The PDK used here is ASAP7 with modified .lib files: the timing, capacitance and power values were changed, while the .lef, .gds and wire RC files are unchanged. All results below are for the modified .lib, and differ from what the original PDK gives.

File: src/rtl/encoder_16to4_pkg.sv
// Shared widths, state type and popcount helper for the 16-to-4 scanning encoder.
package encoder_pkg;

  localparam int IN_W   = 16;
  localparam int CODE_W = 4;
  localparam int CNT_W  = 5;

  typedef enum logic {
    IDLE,
    EMIT
  } state_t;

  function automatic logic [CNT_W-1:0] popcount(input logic [IN_W-1:0] v);
    logic [CNT_W-1:0] n;
    n = '0;
    for (int i = 0; i < IN_W; i++) begin
      n = n + CNT_W'(v[i]);
    end
    return n;
  endfunction

endpackage

File: src/rtl/encoder_16to4_if.sv
// Input vector handshake and output code stream of the scanning encoder.
interface encoder_16to4_if;
  import encoder_pkg::*;

  logic              in_valid;
  logic              in_ready;
  logic [IN_W-1:0]   decoded;
  logic              out_valid;
  logic              out_ready;
  logic [CODE_W-1:0] select;
  logic              last;
  logic [CNT_W-1:0]  count;
  logic              zero;

  modport master (
    output in_valid, decoded, out_ready,
    input  in_ready, out_valid, select, last, count, zero
  );

  modport slave (
    input  in_valid, decoded, out_ready,
    output in_ready, out_valid, select, last, count, zero
  );

endinterface

File: src/rtl/encoder_16to4_bit_find.sv
// Combinational priority finder: index of the first set bit in scan order,
// plus flags for "any bit set" and "exactly one bit set".
module bit_find
  import encoder_pkg::*;
#(
  parameter bit LSB_FIRST = 1'b1
) (
  input  logic [IN_W-1:0]   vec,
  output logic [CODE_W-1:0] idx,
  output logic              any,
  output logic              single
);

  // The last matching assignment wins, so the loop direction sets the priority.
  always_comb begin
    idx = '0;
    if (LSB_FIRST) begin
      for (int i = IN_W - 1; i >= 0; i--) begin
        if (vec[i]) idx = CODE_W'(i);
      end
    end else begin
      for (int i = 0; i < IN_W; i++) begin
        if (vec[i]) idx = CODE_W'(i);
      end
    end
  end

  assign any    = |vec;
  assign single = any && ((vec & (vec - IN_W'(1))) == '0);

endmodule

File: src/rtl/encoder_16to4.sv
// Accepts a multi-hot vector and streams out the index of each set bit,
// one code per output handshake, in the configured scan order.
module encoder_16to4
  import encoder_pkg::*;
#(
  parameter bit LSB_FIRST = 1'b1
) (
  input logic           clk,
  input logic           rst,
  encoder_16to4_if.slave bus
);

  state_t            state;
  logic [IN_W-1:0]   pending;
  logic [IN_W-1:0]   sel_mask;
  logic [IN_W-1:0]   remaining;
  logic [IN_W-1:0]   find_vec;
  logic [CODE_W-1:0] select_q;
  logic [CODE_W-1:0] find_idx;
  logic              find_any;
  logic              find_single;
  logic              last_q;
  logic              zero_q;
  logic [CNT_W-1:0]  count_q;
  logic              accept;

  // One finder serves both cases: the incoming vector while idle, and the
  // pending bits left after the current code while emitting.
  always_comb begin
    sel_mask           = '0;
    sel_mask[select_q] = 1'b1;
    remaining          = pending & ~sel_mask;
    find_vec           = (state == IDLE) ? bus.decoded : remaining;
  end

  bit_find #(.LSB_FIRST(LSB_FIRST)) u_find (
    .vec    (find_vec),
    .idx    (find_idx),
    .any    (find_any),
    .single (find_single)
  );

  assign accept = bus.in_valid && (state == IDLE);

  always_ff @(posedge clk) begin
    if (rst) begin
      state    <= IDLE;
      pending  <= '0;
      select_q <= '0;
      last_q   <= 1'b0;
      count_q  <= '0;
      zero_q   <= 1'b0;
    end else begin
      zero_q <= 1'b0;
      case (state)
        IDLE: begin
          if (accept) begin
            count_q <= popcount(bus.decoded);
            pending <= bus.decoded;
            if (find_any) begin
              select_q <= find_idx;
              last_q   <= find_single;
              state    <= EMIT;
            end else begin
              zero_q <= 1'b1;
            end
          end
        end
        EMIT: begin
          if (bus.out_ready) begin
            pending <= remaining;
            if (last_q) begin
              last_q <= 1'b0;
              state  <= IDLE;
            end else begin
              select_q <= find_idx;
              last_q   <= find_single;
            end
          end
        end
        default: state <= IDLE;
      endcase
    end
  end

  assign bus.in_ready  = (state == IDLE);
  assign bus.out_valid = (state == EMIT);
  assign bus.select    = select_q;
  assign bus.last      = last_q;
  assign bus.count     = count_q;
  assign bus.zero      = zero_q;

endmodule

File: src/flat_wrapper.sv
// flat-port wrapper written by rule: the top's interface ports become plain ports
module encoder_16to4_flat import encoder_pkg::*;
#(
  parameter bit LSB_FIRST = 1'b1
)
  (clk, rst, bus_in_valid, bus_decoded, bus_out_ready, bus_in_ready, bus_out_valid, bus_select, bus_last, bus_count, bus_zero);
  encoder_16to4_if bus_i ();
  input logic clk;
  input logic rst;
  input wire logic [$bits(bus_i.in_valid)-1:0] bus_in_valid;
  input wire logic [$bits(bus_i.decoded)-1:0] bus_decoded;
  input wire logic [$bits(bus_i.out_ready)-1:0] bus_out_ready;
  output wire logic [$bits(bus_i.in_ready)-1:0] bus_in_ready;
  output wire logic [$bits(bus_i.out_valid)-1:0] bus_out_valid;
  output wire logic [$bits(bus_i.select)-1:0] bus_select;
  output wire logic [$bits(bus_i.last)-1:0] bus_last;
  output wire logic [$bits(bus_i.count)-1:0] bus_count;
  output wire logic [$bits(bus_i.zero)-1:0] bus_zero;
  assign bus_i.in_valid = bus_in_valid;
  assign bus_i.decoded = bus_decoded;
  assign bus_i.out_ready = bus_out_ready;
  assign bus_in_ready = bus_i.in_ready;
  assign bus_out_valid = bus_i.out_valid;
  assign bus_select = bus_i.select;
  assign bus_last = bus_i.last;
  assign bus_count = bus_i.count;
  assign bus_zero = bus_i.zero;
  encoder_16to4 #(.LSB_FIRST(LSB_FIRST)) u_core (.clk(clk), .rst(rst), .bus(bus_i));
endmodule
File: config.mk
export PLATFORM = asap7
export DESIGN_NAME = encoder_16to4_flat
export DESIGN_NICKNAME = d
export VERILOG_FILES = /design/src/rtl/encoder_16to4_pkg.sv /design/src/rtl/encoder_16to4_if.sv /design/src/rtl/encoder_16to4_bit_find.sv /design/src/rtl/encoder_16to4.sv /design/src/flat_wrapper.sv
export SDC_FILE = /design/constraint.sdc
export NUM_CORES = 1
export LEC_CHECK = 0
export ABC_CLOCK_PERIOD_IN_PS = 1470
export BUFFER_PORTS_ARGS = -buffer_cell BUFx2_ASAP7_75t_R
export CORE_ASPECT_RATIO = 0.8
export CORE_MARGIN = 3
export CORE_UTILIZATION = 55
export CORNER = WC
export DETAILED_ROUTE_END_ITERATION = 8
export GPL_TIMING_DRIVEN = 0
export PLACE_DENSITY_LB_ADDON = 0.12
export SETUP_SLACK_MARGIN = 10.0
export SYNTH_ARGS = -nofsm -noshare
export SYNTH_HDL_FRONTEND = slang
export SYNTH_HIERARCHICAL = 1
export SYNTH_MINIMUM_KEEP_SIZE = 0
export SYNTH_SLANG_ARGS = --single-unit
export WC_NLDM_LIB_FILES = /design/modified/asap7sc7p5t_AO_RVT_SS_nldm_211120.lib /design/modified/asap7sc7p5t_INVBUF_RVT_SS_nldm_220122.lib /design/modified/asap7sc7p5t_OA_RVT_SS_nldm_211120.lib /design/modified/asap7sc7p5t_SIMPLE_RVT_SS_nldm_211120.lib /design/modified/asap7sc7p5t_SEQ_RVT_SS_nldm_220123.lib
File: constraint.sdc
# times in ps, capacitances in fF
create_clock -name clk -period 1470 [get_ports clk]
set_input_delay 294 -clock clk [delete_from_list [all_inputs] [get_ports clk]]
set_output_delay 294 -clock clk [all_outputs]
set_load 0.5 [all_outputs]
File: asap7_excerpts/config.mk
# Some lines of asap7/config.mk
# The design's config.mk overrides what is set with ?=.
export DONT_USE_CELLS          = *x1p*_ASAP7* *xp*_ASAP7*
export DONT_USE_CELLS          += SDF* ICG*
export IO_PLACER_H             ?= M4
export IO_PLACER_V             ?= M5
export MIN_ROUTING_LAYER       ?= M2
export MIN_CLK_ROUTING_LAYER   ?= M4
export MAX_ROUTING_LAYER       ?= M7
File: asap7_excerpts/tech.lef
# Some lines of asap7/lef/asap7_tech_1x_201209.lef
LAYER M2
  TYPE ROUTING ;
  DIRECTION HORIZONTAL ;
  WIDTH 0.018 ;
  PITCH 0.045 0.036 ;
END M2
LAYER M3
  TYPE ROUTING ;
  DIRECTION VERTICAL ;
  PITCH 0.036 ;
  WIDTH 0.018 ;
END M3
LAYER M4
  TYPE ROUTING ;
  DIRECTION HORIZONTAL ;
  PITCH 0.048 ;
  WIDTH 0.024 ;
END M4
LAYER M5
  TYPE ROUTING ;
  DIRECTION VERTICAL ;
  PITCH 0.048 ;
  WIDTH 0.024 ;
END M5
LAYER M6
  TYPE ROUTING ;
  DIRECTION HORIZONTAL ;
  PITCH 0.064 ;
  WIDTH 0.032 ;
END M6
LAYER M7
  TYPE ROUTING ;
  DIRECTION VERTICAL ;
  PITCH 0.064 ;
  WIDTH 0.032 ;
  TYPE ROUTING ;
  DIRECTION VERTICAL ;
END M7
# Some lines of asap7/lef/asap7sc7p5t_28_R_1x_220121a.lef
SITE asap7sc7p5t
  CLASS CORE ;
  SIZE 0.054 BY 0.270 ;
END asap7sc7p5t
File: asap7_excerpts/setRC.tcl
# Some lines of asap7/setRC.tcl
# kohm/um and fF/um, for estimates until the routed wires are extracted.
set_layer_rc -layer M2 -resistance 4.62311E-02 -capacitance 1.84542E-01
set_layer_rc -layer M3 -resistance 3.63251E-02 -capacitance 1.53955E-01
set_layer_rc -layer M4 -resistance 2.03083E-02 -capacitance 1.89434E-01
set_layer_rc -layer M5 -resistance 1.93005E-02 -capacitance 1.71593E-01
set_layer_rc -layer M6 -resistance 1.18619E-02 -capacitance 1.76146E-01
set_layer_rc -layer M7 -resistance 1.25311E-02 -capacitance 1.47030E-01
set_wire_rc -signal -resistance 3.23151E-02 -capacitance 1.73323E-01
set_wire_rc -clock -resistance 5.13971E-02 -capacitance 1.44549E-01
File: asap7_excerpts/modified/cells.lib
/* Modified .lib (not the original ASAP7 values) */
/* An excerpt, not the whole library; the values are the modified ones that the flow read. Cells:
   for some kinds of gate, the type with the most total area after synthesis (run 1). It also covers
   part of the worst setup path after synthesis (run 1). Delay tables are given for some arcs of
   that path, cut to the rows and columns near its slews and loads. Of an arc's conditions, only
   those that set its delay on the path are kept. Further tables are examples, with their first few
   index points only. All files have the units and conditions of the first. Other cells, attributes
   and tables are omitted. */
/* /design/modified/asap7sc7p5t_AO_RVT_SS_nldm_211120.lib (modified) */
library (asap7sc7p5t_AO_RVT_SS_nldm_211120) {
  delay_model : table_lookup;
  capacitive_load_unit (1,ff);
  leakage_power_unit : "1pW";
  time_unit : "1ps";
  voltage_unit : "1V";
  input_threshold_pct_fall : 50;
  input_threshold_pct_rise : 50;
  nom_voltage : 0.63;
  output_threshold_pct_fall : 50;
  output_threshold_pct_rise : 50;
  slew_lower_threshold_pct_fall : 10;
  slew_lower_threshold_pct_rise : 10;
  slew_upper_threshold_pct_fall : 90;
  slew_upper_threshold_pct_rise : 90;
  lu_table_template (delay_template_7x7_x1) {
    variable_1 : input_net_transition;
    variable_2 : total_output_net_capacitance;
  }
  power_lut_template (power_template_7x7_x1) {
    variable_1 : input_transition_time;
    variable_2 : total_output_net_capacitance;
  }
  cell (AOI211x1_ASAP7_75t_R) {
    area : 0.17496;
    leakage_power () {
      value : 2873.66;
    }
    pin (Y) {
      direction : output;
      function : "(!A1 * !B * !C) + (!A2 * !B * !C)";
      internal_power () {
        related_pin : "C";
        when : "(!A1 * !A2 * !B)";
        rise_power (power_template_7x7_x1) {
          index_1 ("5, 10, 20");
          index_2 ("0.72, 1.44, 2.88");
          values ( \
            "0.202669, 0.20484, 0.206428", \
            "0.198449, 0.200871, 0.203744", \
            "0.193953, 0.195844, 0.199494" \
          );
        }
      }
    }
    pin (A1) {
      direction : input;
      capacitance : 0.874841;
      rise_capacitance : 0.871854;
      fall_capacitance : 0.874841;
    }
    pin (A2) {
      direction : input;
      capacitance : 0.969291;
      rise_capacitance : 0.958365;
      fall_capacitance : 0.969291;
    }
    pin (B) {
      direction : input;
      capacitance : 0.943133;
      rise_capacitance : 0.933089;
      fall_capacitance : 0.943133;
    }
    pin (C) {
      direction : input;
      capacitance : 1.04007;
      rise_capacitance : 1.04007;
      fall_capacitance : 1.03679;
    }
  }
  cell (AOI21x1_ASAP7_75t_R) {
    area : 0.11664;
    pin (Y) {
      direction : output;
      function : "(!A1 * !B) + (!A2 * !B)";
      timing () {
        related_pin : "A2";
        timing_sense : negative_unate;
        timing_type : combinational;
        cell_rise (delay_template_7x7_x1) {
          index_1 ("10, 20, 40, 80");
          index_2 ("0.36, 0.72");
          values ( \
            "20.305, 23.7311", \
            "23.979, 27.4803", \
            "29.1435, 33.3495", \
            "36.0359, 41.2924" \
          );
        }
      }
    }
    pin (A1) {
      direction : input;
      capacitance : 1.18387;
      rise_capacitance : 1.17393;
      fall_capacitance : 1.18387;
    }
    pin (A2) {
      direction : input;
      capacitance : 1.01815;
      rise_capacitance : 1.01815;
      fall_capacitance : 1.01557;
    }
    pin (B) {
      direction : input;
      capacitance : 1.2263;
      rise_capacitance : 1.2263;
      fall_capacitance : 1.22388;
    }
  }
}
/* /design/modified/asap7sc7p5t_INVBUF_RVT_SS_nldm_220122.lib (modified) */
library (asap7sc7p5t_INVBUF_RVT_SS_nldm_211120) {
  lu_table_template (delay_template_7x7_x1) {
    variable_1 : input_net_transition;
    variable_2 : total_output_net_capacitance;
  }
  cell (BUFx6f_ASAP7_75t_R) {
    area : 0.1458;
    leakage_power () {
      value : 12616.7;
    }
    pin (Y) {
      direction : output;
      function : "A";
      timing () {
        related_pin : "A";
        timing_sense : positive_unate;
        timing_type : combinational;
        cell_rise (delay_template_7x7_x1) {
          index_1 ("5, 10, 20");
          index_2 ("2.88, 5.76");
          values ( \
            "27.3096, 32.3473", \
            "29.8391, 34.9626", \
            "34.7001, 39.6958" \
          );
        }
      }
    }
    pin (A) {
      direction : input;
      capacitance : 1.15282;
      rise_capacitance : 1.15282;
      fall_capacitance : 1.15156;
    }
  }
  cell (INVx1_ASAP7_75t_R) {
    area : 0.04374;
    leakage_power () {
      value : 1060.74;
    }
    pin (Y) {
      direction : output;
      function : "!A";
      timing () {
        related_pin : "A";
        timing_sense : negative_unate;
        timing_type : combinational;
        cell_fall (delay_template_7x7_x1) {
          index_1 ("40, 80");
          index_2 ("1.44, 2.88");
          values ( \
            "37.6536, 51.0787", \
            "51.6078, 70.4445" \
          );
        }
      }
    }
    pin (A) {
      direction : input;
      capacitance : 0.613492;
      rise_capacitance : 0.613492;
      fall_capacitance : 0.612799;
    }
  }
}
/* /design/modified/asap7sc7p5t_OA_RVT_SS_nldm_211120.lib (modified) */
library (asap7sc7p5t_OA_RVT_SS_nldm_211120) {
  lu_table_template (delay_template_7x7_x1) {
    variable_1 : input_net_transition;
    variable_2 : total_output_net_capacitance;
  }
  power_lut_template (power_template_7x7_x1) {
    variable_1 : input_transition_time;
    variable_2 : total_output_net_capacitance;
  }
  cell (OA211x2_ASAP7_75t_R) {
    area : 0.11664;
    leakage_power () {
      value : 2963.03;
    }
    pin (Y) {
      direction : output;
      function : "(A1 * B * C) + (A2 * B * C)";
      timing () {
        related_pin : "A1";
        timing_sense : positive_unate;
        timing_type : combinational;
        cell_rise (delay_template_7x7_x1) {
          index_1 ("5, 10");
          index_2 ("1.44, 2.88, 5.76");
          values ( \
            "44.2657, 51.8993, 64.6775", \
            "45.889, 53.504, 66.2976" \
          );
        }
      }
      internal_power () {
        related_pin : "C";
        when : "(!A1 * A2 * B)";
        rise_power (power_template_7x7_x1) {
          index_1 ("5, 10, 20");
          index_2 ("1.44, 2.88, 5.76");
          values ( \
            "0.115363, 0.118386, 0.122685", \
            "0.114821, 0.117853, 0.122191", \
            "0.113866, 0.117138, 0.121416" \
          );
        }
      }
    }
    pin (A1) {
      direction : input;
      capacitance : 0.63805;
      rise_capacitance : 0.634576;
      fall_capacitance : 0.63805;
    }
    pin (A2) {
      direction : input;
      capacitance : 0.678778;
      rise_capacitance : 0.678778;
      fall_capacitance : 0.678144;
    }
    pin (B) {
      direction : input;
      capacitance : 0.514568;
      rise_capacitance : 0.514568;
      fall_capacitance : 0.507508;
    }
    pin (C) {
      direction : input;
      capacitance : 0.52897;
      rise_capacitance : 0.52897;
      fall_capacitance : 0.519259;
    }
  }
}
/* /design/modified/asap7sc7p5t_SIMPLE_RVT_SS_nldm_211120.lib (modified) */
library (asap7sc7p5t_SIMPLE_RVT_SS_nldm_211120) {
  lu_table_template (delay_template_7x7_x1) {
    variable_1 : input_net_transition;
    variable_2 : total_output_net_capacitance;
  }
  cell (AND2x2_ASAP7_75t_R) {
    area : 0.08748;
    leakage_power () {
      value : 2868.24;
    }
    pin (Y) {
      direction : output;
      function : "(A * B)";
      timing () {
        related_pin : "A";
        timing_sense : positive_unate;
        timing_type : combinational;
        cell_rise (delay_template_7x7_x1) {
          index_1 ("5, 10");
          index_2 ("1.44, 2.88, 5.76");
          values ( \
            "30.0315, 36.0531, 46.6591", \
            "31.5449, 37.5635, 48.1769" \
          );
        }
      }
    }
    pin (A) {
      direction : input;
      capacitance : 0.487771;
      rise_capacitance : 0.487771;
      fall_capacitance : 0.476498;
    }
    pin (B) {
      direction : input;
      capacitance : 0.534523;
      rise_capacitance : 0.533978;
      fall_capacitance : 0.534523;
    }
  }
  cell (FAx1_ASAP7_75t_R) {
    area : 0.20412;
    leakage_power () {
      value : 5949.32;
    }
    pin (CON) {
      direction : output;
      function : "(!A * !B) + (!A * !CI) + (!B * !CI)";
      timing () {
        related_pin : "CI";
        timing_sense : negative_unate;
        timing_type : combinational;
        when : "(!A * B)";
        cell_rise (delay_template_7x7_x1) {
          index_1 ("40, 80, 160");
          index_2 ("2.88, 5.76");
          values ( \
            "79.6634, 123.785", \
            "94.5445, 139.086", \
            "122.681, 170.896" \
          );
        }
      }
    }
    pin (SN) {
      direction : output;
      function : "(A * B * !CI) + (A * !B * CI) + (!A * B * CI) + (!A * !B * !CI)";
    }
    pin (A) {
      direction : input;
      capacitance : 1.73186;
      rise_capacitance : 1.73186;
      fall_capacitance : 1.72846;
    }
    pin (B) {
      direction : input;
      capacitance : 1.89496;
      rise_capacitance : 1.89391;
      fall_capacitance : 1.89496;
    }
    pin (CI) {
      direction : input;
      capacitance : 1.43798;
      rise_capacitance : 1.43325;
      fall_capacitance : 1.43798;
    }
  }
  cell (NAND2x1_ASAP7_75t_R) {
    area : 0.08748;
    leakage_power () {
      value : 2050;
    }
    pin (Y) {
      direction : output;
      function : "(!A) + (!B)";
      timing () {
        related_pin : "A";
        timing_sense : negative_unate;
        timing_type : combinational;
        cell_rise (delay_template_7x7_x1) {
          index_1 ("5, 10, 20");
          index_2 ("0.72, 1.44");
          values ( \
            "16.4549, 21.6725", \
            "18.2623, 23.5247", \
            "22.1512, 27.3817" \
          );
        }
      }
    }
    pin (A) {
      direction : input;
      capacitance : 1.26711;
      rise_capacitance : 1.26711;
      fall_capacitance : 1.22262;
    }
    pin (B) {
      direction : input;
      capacitance : 1.26649;
      rise_capacitance : 1.26636;
      fall_capacitance : 1.26649;
    }
  }
  cell (NOR2x1_ASAP7_75t_R) {
    area : 0.08748;
    leakage_power () {
      value : 1974.69;
    }
    pin (Y) {
      direction : output;
      function : "(!A * !B)";
      timing () {
        related_pin : "A";
        timing_sense : negative_unate;
        timing_type : combinational;
        cell_rise (delay_template_7x7_x1) {
          index_1 ("5, 10");
          index_2 ("0.72, 1.44, 2.88");
          values ( \
            "13.5264, 18.037, 26.9597", \
            "15.1095, 19.6536, 28.613" \
          );
        }
      }
    }
    pin (A) {
      direction : input;
      capacitance : 0.996617;
      rise_capacitance : 0.967878;
      fall_capacitance : 0.996617;
    }
    pin (B) {
      direction : input;
      capacitance : 1.01299;
      rise_capacitance : 1.01299;
      fall_capacitance : 1.01117;
    }
  }
  cell (OR3x1_ASAP7_75t_R) {
    area : 0.08748;
    leakage_power () {
      value : 1526.21;
    }
    pin (Y) {
      direction : output;
      function : "(A) + (B) + (C)";
      timing () {
        related_pin : "A";
        timing_sense : positive_unate;
        timing_type : combinational;
        cell_rise (delay_template_7x7_x1) {
          index_1 ("5, 10");
          index_2 ("0.72, 1.44, 2.88");
          values ( \
            "20.7909, 26.0579, 36.1507", \
            "22.6757, 27.9687, 38.109" \
          );
        }
      }
    }
    pin (A) {
      direction : input;
      capacitance : 0.527212;
      rise_capacitance : 0.527212;
      fall_capacitance : 0.526501;
    }
    pin (B) {
      direction : input;
      capacitance : 0.490467;
      rise_capacitance : 0.484137;
      fall_capacitance : 0.490467;
    }
    pin (C) {
      direction : input;
      capacitance : 0.490967;
      rise_capacitance : 0.48239;
      fall_capacitance : 0.490967;
    }
  }
  cell (XNOR2x2_ASAP7_75t_R) {
    area : 0.16038;
    leakage_power () {
      value : 4231.15;
    }
    pin (Y) {
      direction : output;
      function : "(A * B) + (!A * !B)";
      timing () {
        related_pin : "B";
        timing_sense : negative_unate;
        timing_type : combinational;
        when : "!A";
        cell_fall (delay_template_7x7_x1) {
          index_1 ("10, 20, 40, 80");
          index_2 ("1.44, 2.88, 5.76");
          values ( \
            "89.9841, 99.52, 114.872", \
            "95.1176, 104.634, 120.009", \
            "104.321, 113.853, 129.214", \
            "117.458, 126.935, 142.293" \
          );
        }
      }
    }
    pin (A) {
      direction : input;
      capacitance : 1.03752;
      rise_capacitance : 1.03658;
      fall_capacitance : 1.03752;
    }
    pin (B) {
      direction : input;
      capacitance : 0.98761;
      rise_capacitance : 0.98761;
      fall_capacitance : 0.889695;
    }
  }
}
/* /design/modified/asap7sc7p5t_SEQ_RVT_SS_nldm_220123.lib (modified) */
library (asap7sc7p5t_SEQ_RVT_SS_nldm_220123) {
  lu_table_template (delay_template_7x7) {
    variable_1 : input_net_transition;
    variable_2 : total_output_net_capacitance;
  }
  power_lut_template (passive_power_template_7x1) {
    variable_1 : input_transition_time;
  }
  cell (DFFHQNx1_ASAP7_75t_R) {
    area : 0.2916;
    leakage_power () {
      value : 4533.47;
    }
    pin (QN) {
      direction : output;
      function : "IQN";
      timing () {
        related_pin : "CLK";
        timing_sense : non_unate;
        timing_type : rising_edge;
        cell_rise (delay_template_7x7) {
          index_1 ("5, 10");
          index_2 ("0.72, 1.44");
          values ( \
            "86.8058, 96.4337", \
            "89.0826, 98.704" \
          );
        }
      }
    }
    pin (CLK) {
      direction : input;
      capacitance : 0.428772;
      rise_capacitance : 0.428704;
      fall_capacitance : 0.428772;
      internal_power () {
        when : "(!D * !QN)";
        fall_power (passive_power_template_7x1) {
          index_1 ("5, 10");
          values ( \
            "0.509971, 0.507595" \
          );
        }
      }
    }
    pin (D) {
      direction : input;
      capacitance : 0.503737;
      rise_capacitance : 0.503737;
      fall_capacitance : 0.497911;
    }
    ff (IQN,IQNN) {
      clocked_on : "CLK";
      next_state : "!D";
    }
  }
}
Results with the modified .lib:
* Use of the excerpt's cells after synthesis (run 1)
** Cells by type
- DFFHQNx1 :: number 28, total area 8.165 um^2
- OA211x2 :: number 27, total area 3.149 um^2
- AOI211x1 :: number 15, total area 2.624 um^2
- NAND2x1 :: number 28, total area 2.449 um^2
- FAx1 :: number 10, total area 2.041 um^2
- INVx1 :: number 39, total area 1.706 um^2
- AND2x2 :: number 14, total area 1.225 um^2
- AOI21x1 :: number 9, total area 1.050 um^2
- OR3x1 :: number 11, total area 0.962 um^2
- NOR2x1 :: number 9, total area 0.787 um^2
- XNOR2x2 :: number 4, total area 0.642 um^2
- BUFx6f :: number 4, total area 0.583 um^2
- other types (20) :: number 70, total area 7.042 um^2
- total :: number 268, total area 32.426 um^2

* Cell delays on the worst setup path before layout (run 1)
OpenSTA, ideal clock, no wires.
** Start of the path
- Path type :: input port to flip-flop
- Arrival at the input port :: 294.0 ps
** Arcs
- INVx1 :: pins A to Y, edges fall to rise, input transition 0.0 ps, load 2.27 fF, arc delay 29.0 ps, arrival at the output 323.0 ps
- FAx1 :: pins A to CON, edges rise to fall, input transition 57.1 ps, load 2.61 fF, arc delay 62.5 ps, arrival at the output 385.5 ps
- FAx1 :: pins CON to SN, edges fall to rise, input transition 85.3 ps, load 0.61 fF, arc delay 42.3 ps, arrival at the output 427.8 ps
- INVx1 :: pins A to Y, edges rise to fall, input transition 67.3 ps, load 1.89 fF, arc delay 52.6 ps, arrival at the output 480.4 ps
- FAx1 :: pins B to CON, edges fall to rise, input transition 55.9 ps, load 0.61 fF, arc delay 53.1 ps, arrival at the output 533.5 ps
- INVx1 :: pins A to Y, edges rise to fall, input transition 76.9 ps, load 1.89 fF, arc delay 56.4 ps, arrival at the output 589.8 ps
- FAx1 :: pins B to CON, edges fall to rise, input transition 59.8 ps, load 4.50 fF, arc delay 115.7 ps, arrival at the output 705.6 ps
- FAx1 :: pins CON to SN, edges rise to fall, input transition 190.6 ps, load 1.44 fF, arc delay 69.3 ps, arrival at the output 774.9 ps
- FAx1 :: pins CI to CON, edges fall to rise, input transition 84.1 ps, load 4.04 fF, arc delay 114.0 ps, arrival at the output 889.0 ps
- FAx1 :: pins CON to SN, edges rise to fall, input transition 180.0 ps, load 0.61 fF, arc delay 50.7 ps, arrival at the output 939.7 ps
- INVx1 :: pins A to Y, edges fall to rise, input transition 65.9 ps, load 3.58 fF, arc delay 80.2 ps, arrival at the output 1019.9 ps
- FAx1 :: pins CI to CON, edges rise to fall, input transition 103.9 ps, load 1.90 fF, arc delay 72.8 ps, arrival at the output 1092.7 ps
- XNOR2x2 :: pins B to Y, edges fall to rise, input transition 104.3 ps, load 0.99 fF, arc delay 105.0 ps, arrival at the output 1197.7 ps
- XNOR2x2 :: pins B to Y, edges rise to fall, input transition 36.1 ps, load 1.02 fF, arc delay 99.7 ps, arrival at the output 1297.4 ps
- AOI21x1 :: pins A2 to Y, edges fall to rise, input transition 28.7 ps, load 0.50 fF, arc delay 27.7 ps, arrival at the output 1325.2 ps
** At the end point
- Arrival time :: 1325.2 ps
- Required time :: 1432.4 ps
- Path slack :: 107.3 ps

Results with the modified .lib:
==> results of run 1 <==
-- power breakdown --
group          total (mW)  switching, mW  leakage (nW)  internal (mW)
Combinational      0.0362         0.0198           493         0.0159
Clock             0.00782        0.00530          13.7        0.00250
Sequential         0.0258        0.00202           113         0.0236
-- kinds of logic (layout without fill, tap and decap cells) --
logic type / after synthesis / in the layout / synth area share
xor+xnor: 6 / 6 / 0.02968
simple gates: 79 / 79 / 0.2293
flops: 28 / 28 / 0.2518
buf+inv: 55 / 91 / 0.09712
fa+ha+maj: 12 / 12 / 0.07104
compound gates: 88 / 88 / 0.3210
-- per-layer routing --
| metal | part of all wire | vias up |
|---|---|---|
| M3 | 0.41 | 178 |
| M2 | 0.41 | 1328 |
| M4 | 0.14 | 18 |
| M1 | - | 971 |
| M7 | 0 | - |
| M5 | 0.028 | 0 |
| M6 | 0 | 0 |
-- metrics by stage --
step / hold WS [ps] / TNS [ps]
after detailed placement: 144.6 / -23.36
after CTS: 144.2 / 0
after global placement: 142.7 / -16.94
after floorplan: 137.6 / 0
after global routing: 152.0 / 0
final: 145.7 / 0
-- worst max-delay path: stages --
cell and delay [ps]:
BUFx2 32, INVx1 43, FAx1 120, INVx1 54
FAx1 56, INVx1 61, FAx1 202, FAx1 185
INVx1 86, FAx1 77, XNOR2x2 106, XNOR2x2 102
AOI21x1 29
-- cell type report --
| type | instances | area share |
|---|---|---|
| inverter | 44 | 0.05544 |
| sequential | 28 | 0.2234 |
| tap | 48 | 0.03829 |
| buffer | 11 | 0.03071 |
| timing repair buffer | 32 | 0.06382 |
| multi-input combinational | 185 | 0.5776 |
| clock buffer | 4 | 0.01077 |
-- cells in the mapped netlist (2+ instances only) --
cell type,n
OA211x2,27
AND2x2,14
OR3x1,11
BUFx2,5
OR4x2,2
AO22x1,2
BUFx3,2
AOI21x1,9
AND3x1,2
DFFHQNx1,28
INVx2,4
FAx1,10
OR2x2,3
XOR2x2,2
NAND2x1,28
AOI211x1,15
OR4x1,4
OAI22x1,2
INVx1,39
OAI21x1,2
NOR2x1,9
OA21x2,6
MAJx2,2
XNOR2x2,4
AO21x1,25
BUFx6f,4
AND4x1,2
-- state kept, by name, summed over array words and instances (netlist names) --
name	flops
u_core/bus.select	4
u_core/bus.last	1
u_core/pending	16
u_core/bus.out_valid	1
u_core/bus.count	5
u_core/bus.zero	1
-- worst paths after layout --
check | slack, ps | startpoint | depth (start not counted) | endpoint
setup / recovery | 104 | bus_decoded[9] | 13 | u_core/bus.count[2]$_SDFFE_PP0P_
hold reg to reg | 146 | u_core/bus.count[2]$_SDFFE_PP0P_ | 2 | u_core/bus.count[2]$_SDFFE_PP0P_
setup reg to reg | 414 | u_core/bus.out_valid$_SDFF_PP0_ | 16 | u_core/bus.last$_SDFFE_PP0P_
hold / removal | 146 | u_core/bus.count[2]$_SDFFE_PP0P_ | 2 | u_core/bus.count[2]$_SDFFE_PP0P_
-- placed cells by master, fill, tap and decap left out, types with 3 or more instances in the layout --
master	n
AOI211x1	15
AOI21x1	9
BUFx6f	4
FAx1	10
AO21x1	25
XNOR2x2	4
NOR2x1	9
AND2x2	14
INVx1	39
OR2x2	3
OA211x2	27
NAND2x1	28
OA21x2	6
BUFx2	40
INVx2	4
OR4x1	4
OR3x1	11
DFFHQNx1	28
==> summary.md, run 1 <==
| Metric | Value |
|---|---|
| Status | complete, no violations |
| Final max-slew violation count | 0 |
| Area growth, synth to finish | 12.72% |
| GRT overflow | 0 |
| Final worst slack | a little over 100 ps |
| FFs w/ async S/R, synth | 0 |
| Clk slew on worst S/H paths | 99 ps |
| Drt pass-1 iters | 3 |
| M3 wire len | a little over 300 um |
| M2 Usage GRT | 0.1201 |
| Nets | 335 |
| H-tree levels | 1 |
| GR peak layer | M2 |
| Detail Placement HPWL | ~610 um |
| Post-synth top area cell | DFFHQNx1 |
| DR WL/cell | 2.105 um |
| Synthesized flop and latch total | 28 |
| GRT Overall Usage | 0.04817 |
| CTS resizes | 0 |
| Crit path DAT | approximately 1400 ps |
| Total Power | around 0.07 mW |
| Avg Vias per Cell | about 7.1 |
| CP startpoint kind | input port |
| Filler cells | roughly 320 |
| Largest net degree at the start of global routing | 16 |
| Tmin final | between 1000 and 1500 ps |
| Ys Warns | 34 |
| CP Capture Type | register |
| DRC violations left | 0 |
| Type of the worst setup path | in2reg |
| Fin crit share | 0.9294 |
| Die X | ~15 um |
| Routed wl M4 | about 110 um |
| Syn_area_per_cell | approximately 0.12 um^2 |
| Die footprint | approximately 190 um^2 |
| Fraction of layout cells with a size suffix above 1 | 0.3783 |
| Via count | 2495 |
| Final Hold Fails | 0 |
| M4 Track Usage GR | 0.02478 |
| Clock Latency Late Sink | 108 ps |
| Area of the multi-input gates | about 21 um^2 |
| Starting density of the core | 0.5865 |
| Cells after Synth | roughly 270 |
| VDD IR max | 0.5102 mV |
| RSZ-0062 raised after global routing | no |
| Die Y-Extent | between 10 and 15 um |
| Top cells by area, synth | DFFHQNx1 (25%), OA211x2 (9.7%), AOI211x1 (8.1%) |
| Synth Flop Type | DFFHQNx1 |
| Sequential-to-total area share from yosys stat | 0.2518 |
| Mapped Nets | between 200 and 300 |
| Top cell type's share of synthesized area | 0.2518 |
| Post-DP Area | between 30 and 40 um^2 |
| FP Rows | 24 |
| CTS buffer count | 3 |
| Worst hold-check path type | reg2reg |
| Fmax | about 0.73 GHz |
| CTS tree | built |
| Setup Buffers After CTS | 0 |
| CTS Hold Bufs | 0 |
| Non-Filler Instances | 352 |
| Num ports | 33 |
| CTS root buf | BUFx2 |
| DRT iter0 DRCs | 45 |
| Leak | a little over 600 nW |
| Cell Area, Synth | between 30 and 40 um^2 |
| Register area | between 8 and 9 um^2 |
| Final wirelength | approximately 740 um |
| WP data required | 1553 ps |
| ANT cells | 0 |
| Power per cell area | 1908 mW/mm^2 |
| Worst slack, placed | -23.36 ps |
| Setup violations, final | 0 |
| Clock buffer depth | 2 |
| Slew HR | 0.3307 |
| Max Cap Viol | 0 |
| First-pass GRT wire length | around 1200 um |
| Number of global-route vias before repair | about 2.3k |
| Antenna Nets Post-Route | 0 |
| Library cells used by synthesis | 32 |
| Placed cells | ~350 |
| Final Wtd Congestion | approximately 0.55 |
| Post-route cell area | approximately 37 um^2 |
| CORE AREA | approximately 55 um^2 |
| Port bufs | 32 |
| WL M2 | about 310 um |
| Worst clock skew | about 11 ps |
| Grt M3 use | 0.08006 |
| Worst slew pin tran | 214.2 ps |
| Final core occ | 0.6611 |
| Crit-path max FO | 7 |
| Clk sinks | 28 |
Power figures use the tool's default switching activity.
==> run 2, diff against run 1 <==
Settings changed: ABC_AREA set to 1.
Results with the modified .lib:
==> summary.md, run 2 <==
| Metric | Value |
|---|---|
| DR WL/cell | 1.805 um |
| Power per cell area | between 1500 and 2000 mW/mm^2 |
| FF-to-FF path depth | 18 |
| Setup violations, final | 0 |
| Non-Filler Instances | 430 |
| Avg Vias per Cell | ~6.2 |
| Num ports | 33 |
| Max reg flops | 16 |
| Worst R2R End | u_core/bus.select[2]$_SDFFE_PP0P_ |
| Placed cells | about 430 |
| M3 wire len | approximately 340 um |
| Reg2Reg Setup Slack | approximately 520 ps |
| Clock Latency Late Sink | 110 ps |
| Starting density of the core | 0.5908 |
| Port bufs | 32 |
| Routed wl M4 | ~76 um |
| CP Buf/Inv Count | 5 |
| CTS Hold Bufs | 0 |
| Clock buffer depth | 2 |
| CP startpoint kind | input port |
| CP Capture Type | register |
| CTS resizes | 0 |
| ANT cells | 0 |
| Mapped Nets | approximately 370 |
| Tmin final | 1260 ps |
| GRT overflow | 0 |
| Post-synth top area cell | DFFHQNx1 |
| Syn_area_per_cell | approximately 0.11 um^2 |
| Worst hold-check path type | reg2reg |
| Final Wtd Congestion | approximately 0.55 |
| Die Y-Extent | about 13 um |
| WL M2 | 332 um |
| GRT Overall Usage | 0.04589 |
| FFs w/ async S/R, synth | 0 |
| Type of the worst setup path | in2reg |
| Final Hold Fails | 0 |
| Filler cells | roughly 380 |
| Antenna Nets Post-Route | 0 |
| Slew HR | 0.3720 |
| First-pass GRT wire length | approximately 1200 um |
| Cells after Synth | about 340 |
| WP data required | roughly 1600 ps |
| Status | complete, no violations |
| Die footprint | 207.1 um^2 |
| Drt pass-1 iters | 4 |
| Slowest CP cell | FAx1 |
| RSZ-0062 raised after global routing | no |
| Hold Path Stages | 1 |
| Ys Warns | 34 |
| Commonest non-fill, non-tap cell in the layout | INVx1 |
| Cell Area, Synth | roughly 39 um^2 |
| Setup Buffers After CTS | 0 |
| Hold EP | u_core/bus.count[1]$_SDFFE_PP0P_ |
| Via count | 2679 |
| Area of the multi-input gates | 23.47 um^2 |
| Library cells used by synthesis | 35 |
| Post-synth top cells | INVx1 (57), NOR2x1 (54), OA21x2 (51) |
| Fraction of layout cells with a size suffix above 1 | 0.4233 |
| Cell repeated most along the worst path | FAx1 |
| Most frequent cells in the layout | INVx1 (57), NOR2x1 (54), OA21x2 (51) |
| Crit path DAT | about 1300 ps |
| Final wirelength | a little under 800 um |
| Count leader, synth | INVx1 |
| Top cells by area, synth | DFFHQNx1 (21%), OA21x2 (14%), NOR2x1 (12%) |
| Clk sinks | 28 |
| FP Rows | 26 |
| Max Cap Viol | 0 |
| VDD IR max | a little over 0.6 mV |
| Final max-slew violation count | 0 |
| Leak | 816.3 nW |
| Worst R2R Start | u_core/bus.out_valid$_SDFF_PP0_ |
| Number of global-route vias before repair | approximately 2.4k |
| Top cell type's share of synthesized area | 0.2120 |
| Worst-path cell chain | BUFx2 -> FAx1 -> FAx1 -> INVx1 -> FAx1 -> INVx1 -> FAx1 -> NAND2x1 -> INVx1 -> FAx1 -> INVx1 -> NOR3x1 -> NOR3x1 -> NOR2x1 |
| Post-DP Area | 42.37 um^2 |
| Worst slew pin tran | ~200 ps |
| CTS tree | built |
| CTS root buf | BUFx2 |
| DRC violations left | 0 |
| Detail Placement HPWL | 661.8 um |
| Min-delay src | u_core/bus.count[1]$_SDFFE_PP0P_ |
| Largest reg by FF count | u_core/pending |
| Synth Flop Type | DFFHQNx1 |
| Fmax | 0.7934 GHz |
| Area growth, synth to finish | 10.75% |
| Sequential-to-total area share from yosys stat | 0.2120 |
| Crit-path max FO | 4 |
| CTS buffer count | 3 |
| DRT iter0 DRCs | 47 |
| Fin crit share | 0.8574 |
| Crit-path leading delay family | adder cells |
| Largest net degree at the start of global routing | 17 |
| Worst clock skew | ~13 ps |
| CORE AREA | about 65 um^2 |
| Setup TNS | 0 ps |
| H-tree levels | 1 |
| Die X | about 15 um |
| Register area | 8.165 um^2 |
| Clk slew on worst S/H paths | ~110 ps |
| Synthesized flop and latch total | 28 |
| Delay of the slowest cell on the worst path | approximately 180 ps |
| Post-route cell area | ~43 um^2 |
| Nets | a little over 400 |
| Total Power | approximately 0.07 mW |
run 2: cell types whose count changed after synthesis, sizes merged, moves of 15 or more:
cell / delta
AO21: -18
AOI211: -15
OA21: +45
NOR2: +51
INV: +39
OA211: -26
run 2: power breakdown:
group | switching (mW) | internal [mW] | leakage [nW]
clock | 0.00571 | 0.00159 | 7.90
combinational | 0.0233 | 0.0152 | 697
sequential | 0.000821 | 0.0233 | 111
run 2: layout make-up:
class,instances,area share
clock buffers,3,0.005126
inverters,84,0.1152
well taps,52,0.03554
plain buffers,13,0.04614
flip-flops and latches,28,0.1914
repair buffers,32,0.05468
clock inverters,1,0.001709
multi-input cells,217,0.5502
run 2: worst max path at each step:
stage / startpoint / cells after the start / endpoint / slack [ps]
floorplan: bus_decoded[7] / 15 / u_core/bus.count[2]$_SDFFE_PP0P_ / 211
global placement: bus_decoded[13] / 14 / u_core/bus.count[2]$_SDFFE_PP0P_ / 92
detailed placement: bus_decoded[13] / 14 / u_core/bus.count[2]$_SDFFE_PP0P_ / 77
CTS: bus_decoded[13] / 14 / u_core/bus.count[2]$_SDFFE_PP0P_ / 204
global route: bus_decoded[13] / 14 / u_core/bus.count[2]$_SDFFE_PP0P_ / 149
finish: bus_decoded[13] / 14 / u_core/bus.count[2]$_SDFFE_PP0P_ / 210
run 2: stage by stage:
stage	worst slack [ps]	hold WS (ps)	util
finish	209.6	107.8	0.6543
global route	148.7	114.8	0.6543
CTS	203.6	109.1	0.6543
detailed placement	76.56	110.1	0.6498
global placement	92.19	108.7	0.6498
floorplan	211.4	105.3	-
run 2: cell families after synthesis:
family                   count (synthesis)  synth area share
AND/OR/NAND/NOR                        122            0.3126
adder cells (fa/ha/maj)                 12           0.05980
XOR/XNOR                                 2          0.008327
AO/OA/AOI/OAI                           81            0.2286
buffers and inverters                   97            0.1787
flip-flops                              28            0.2120
run 2: per-layer routing:
layer / part of all wire / up-vias / global-route usage
M5: 0.034 / 0 / 0.01088
M1: - / 1100 / -
M3: 0.44 / 127 / 0.08328
M4: 0.098 / 23 / 0.01306
M2: 0.43 / 1429 / 0.1146
M6: 0 / 0 / 0
M7: 0 / - / 0
run 2: worst reg2reg max path, delay by kind of cell, from the launching register on:
family,cells,stage delay (ps)
buffers and inverters,6,279
AOI/OAI and AO/OA,3,186
DFF,1,164
and+or+nand+nor,9,310
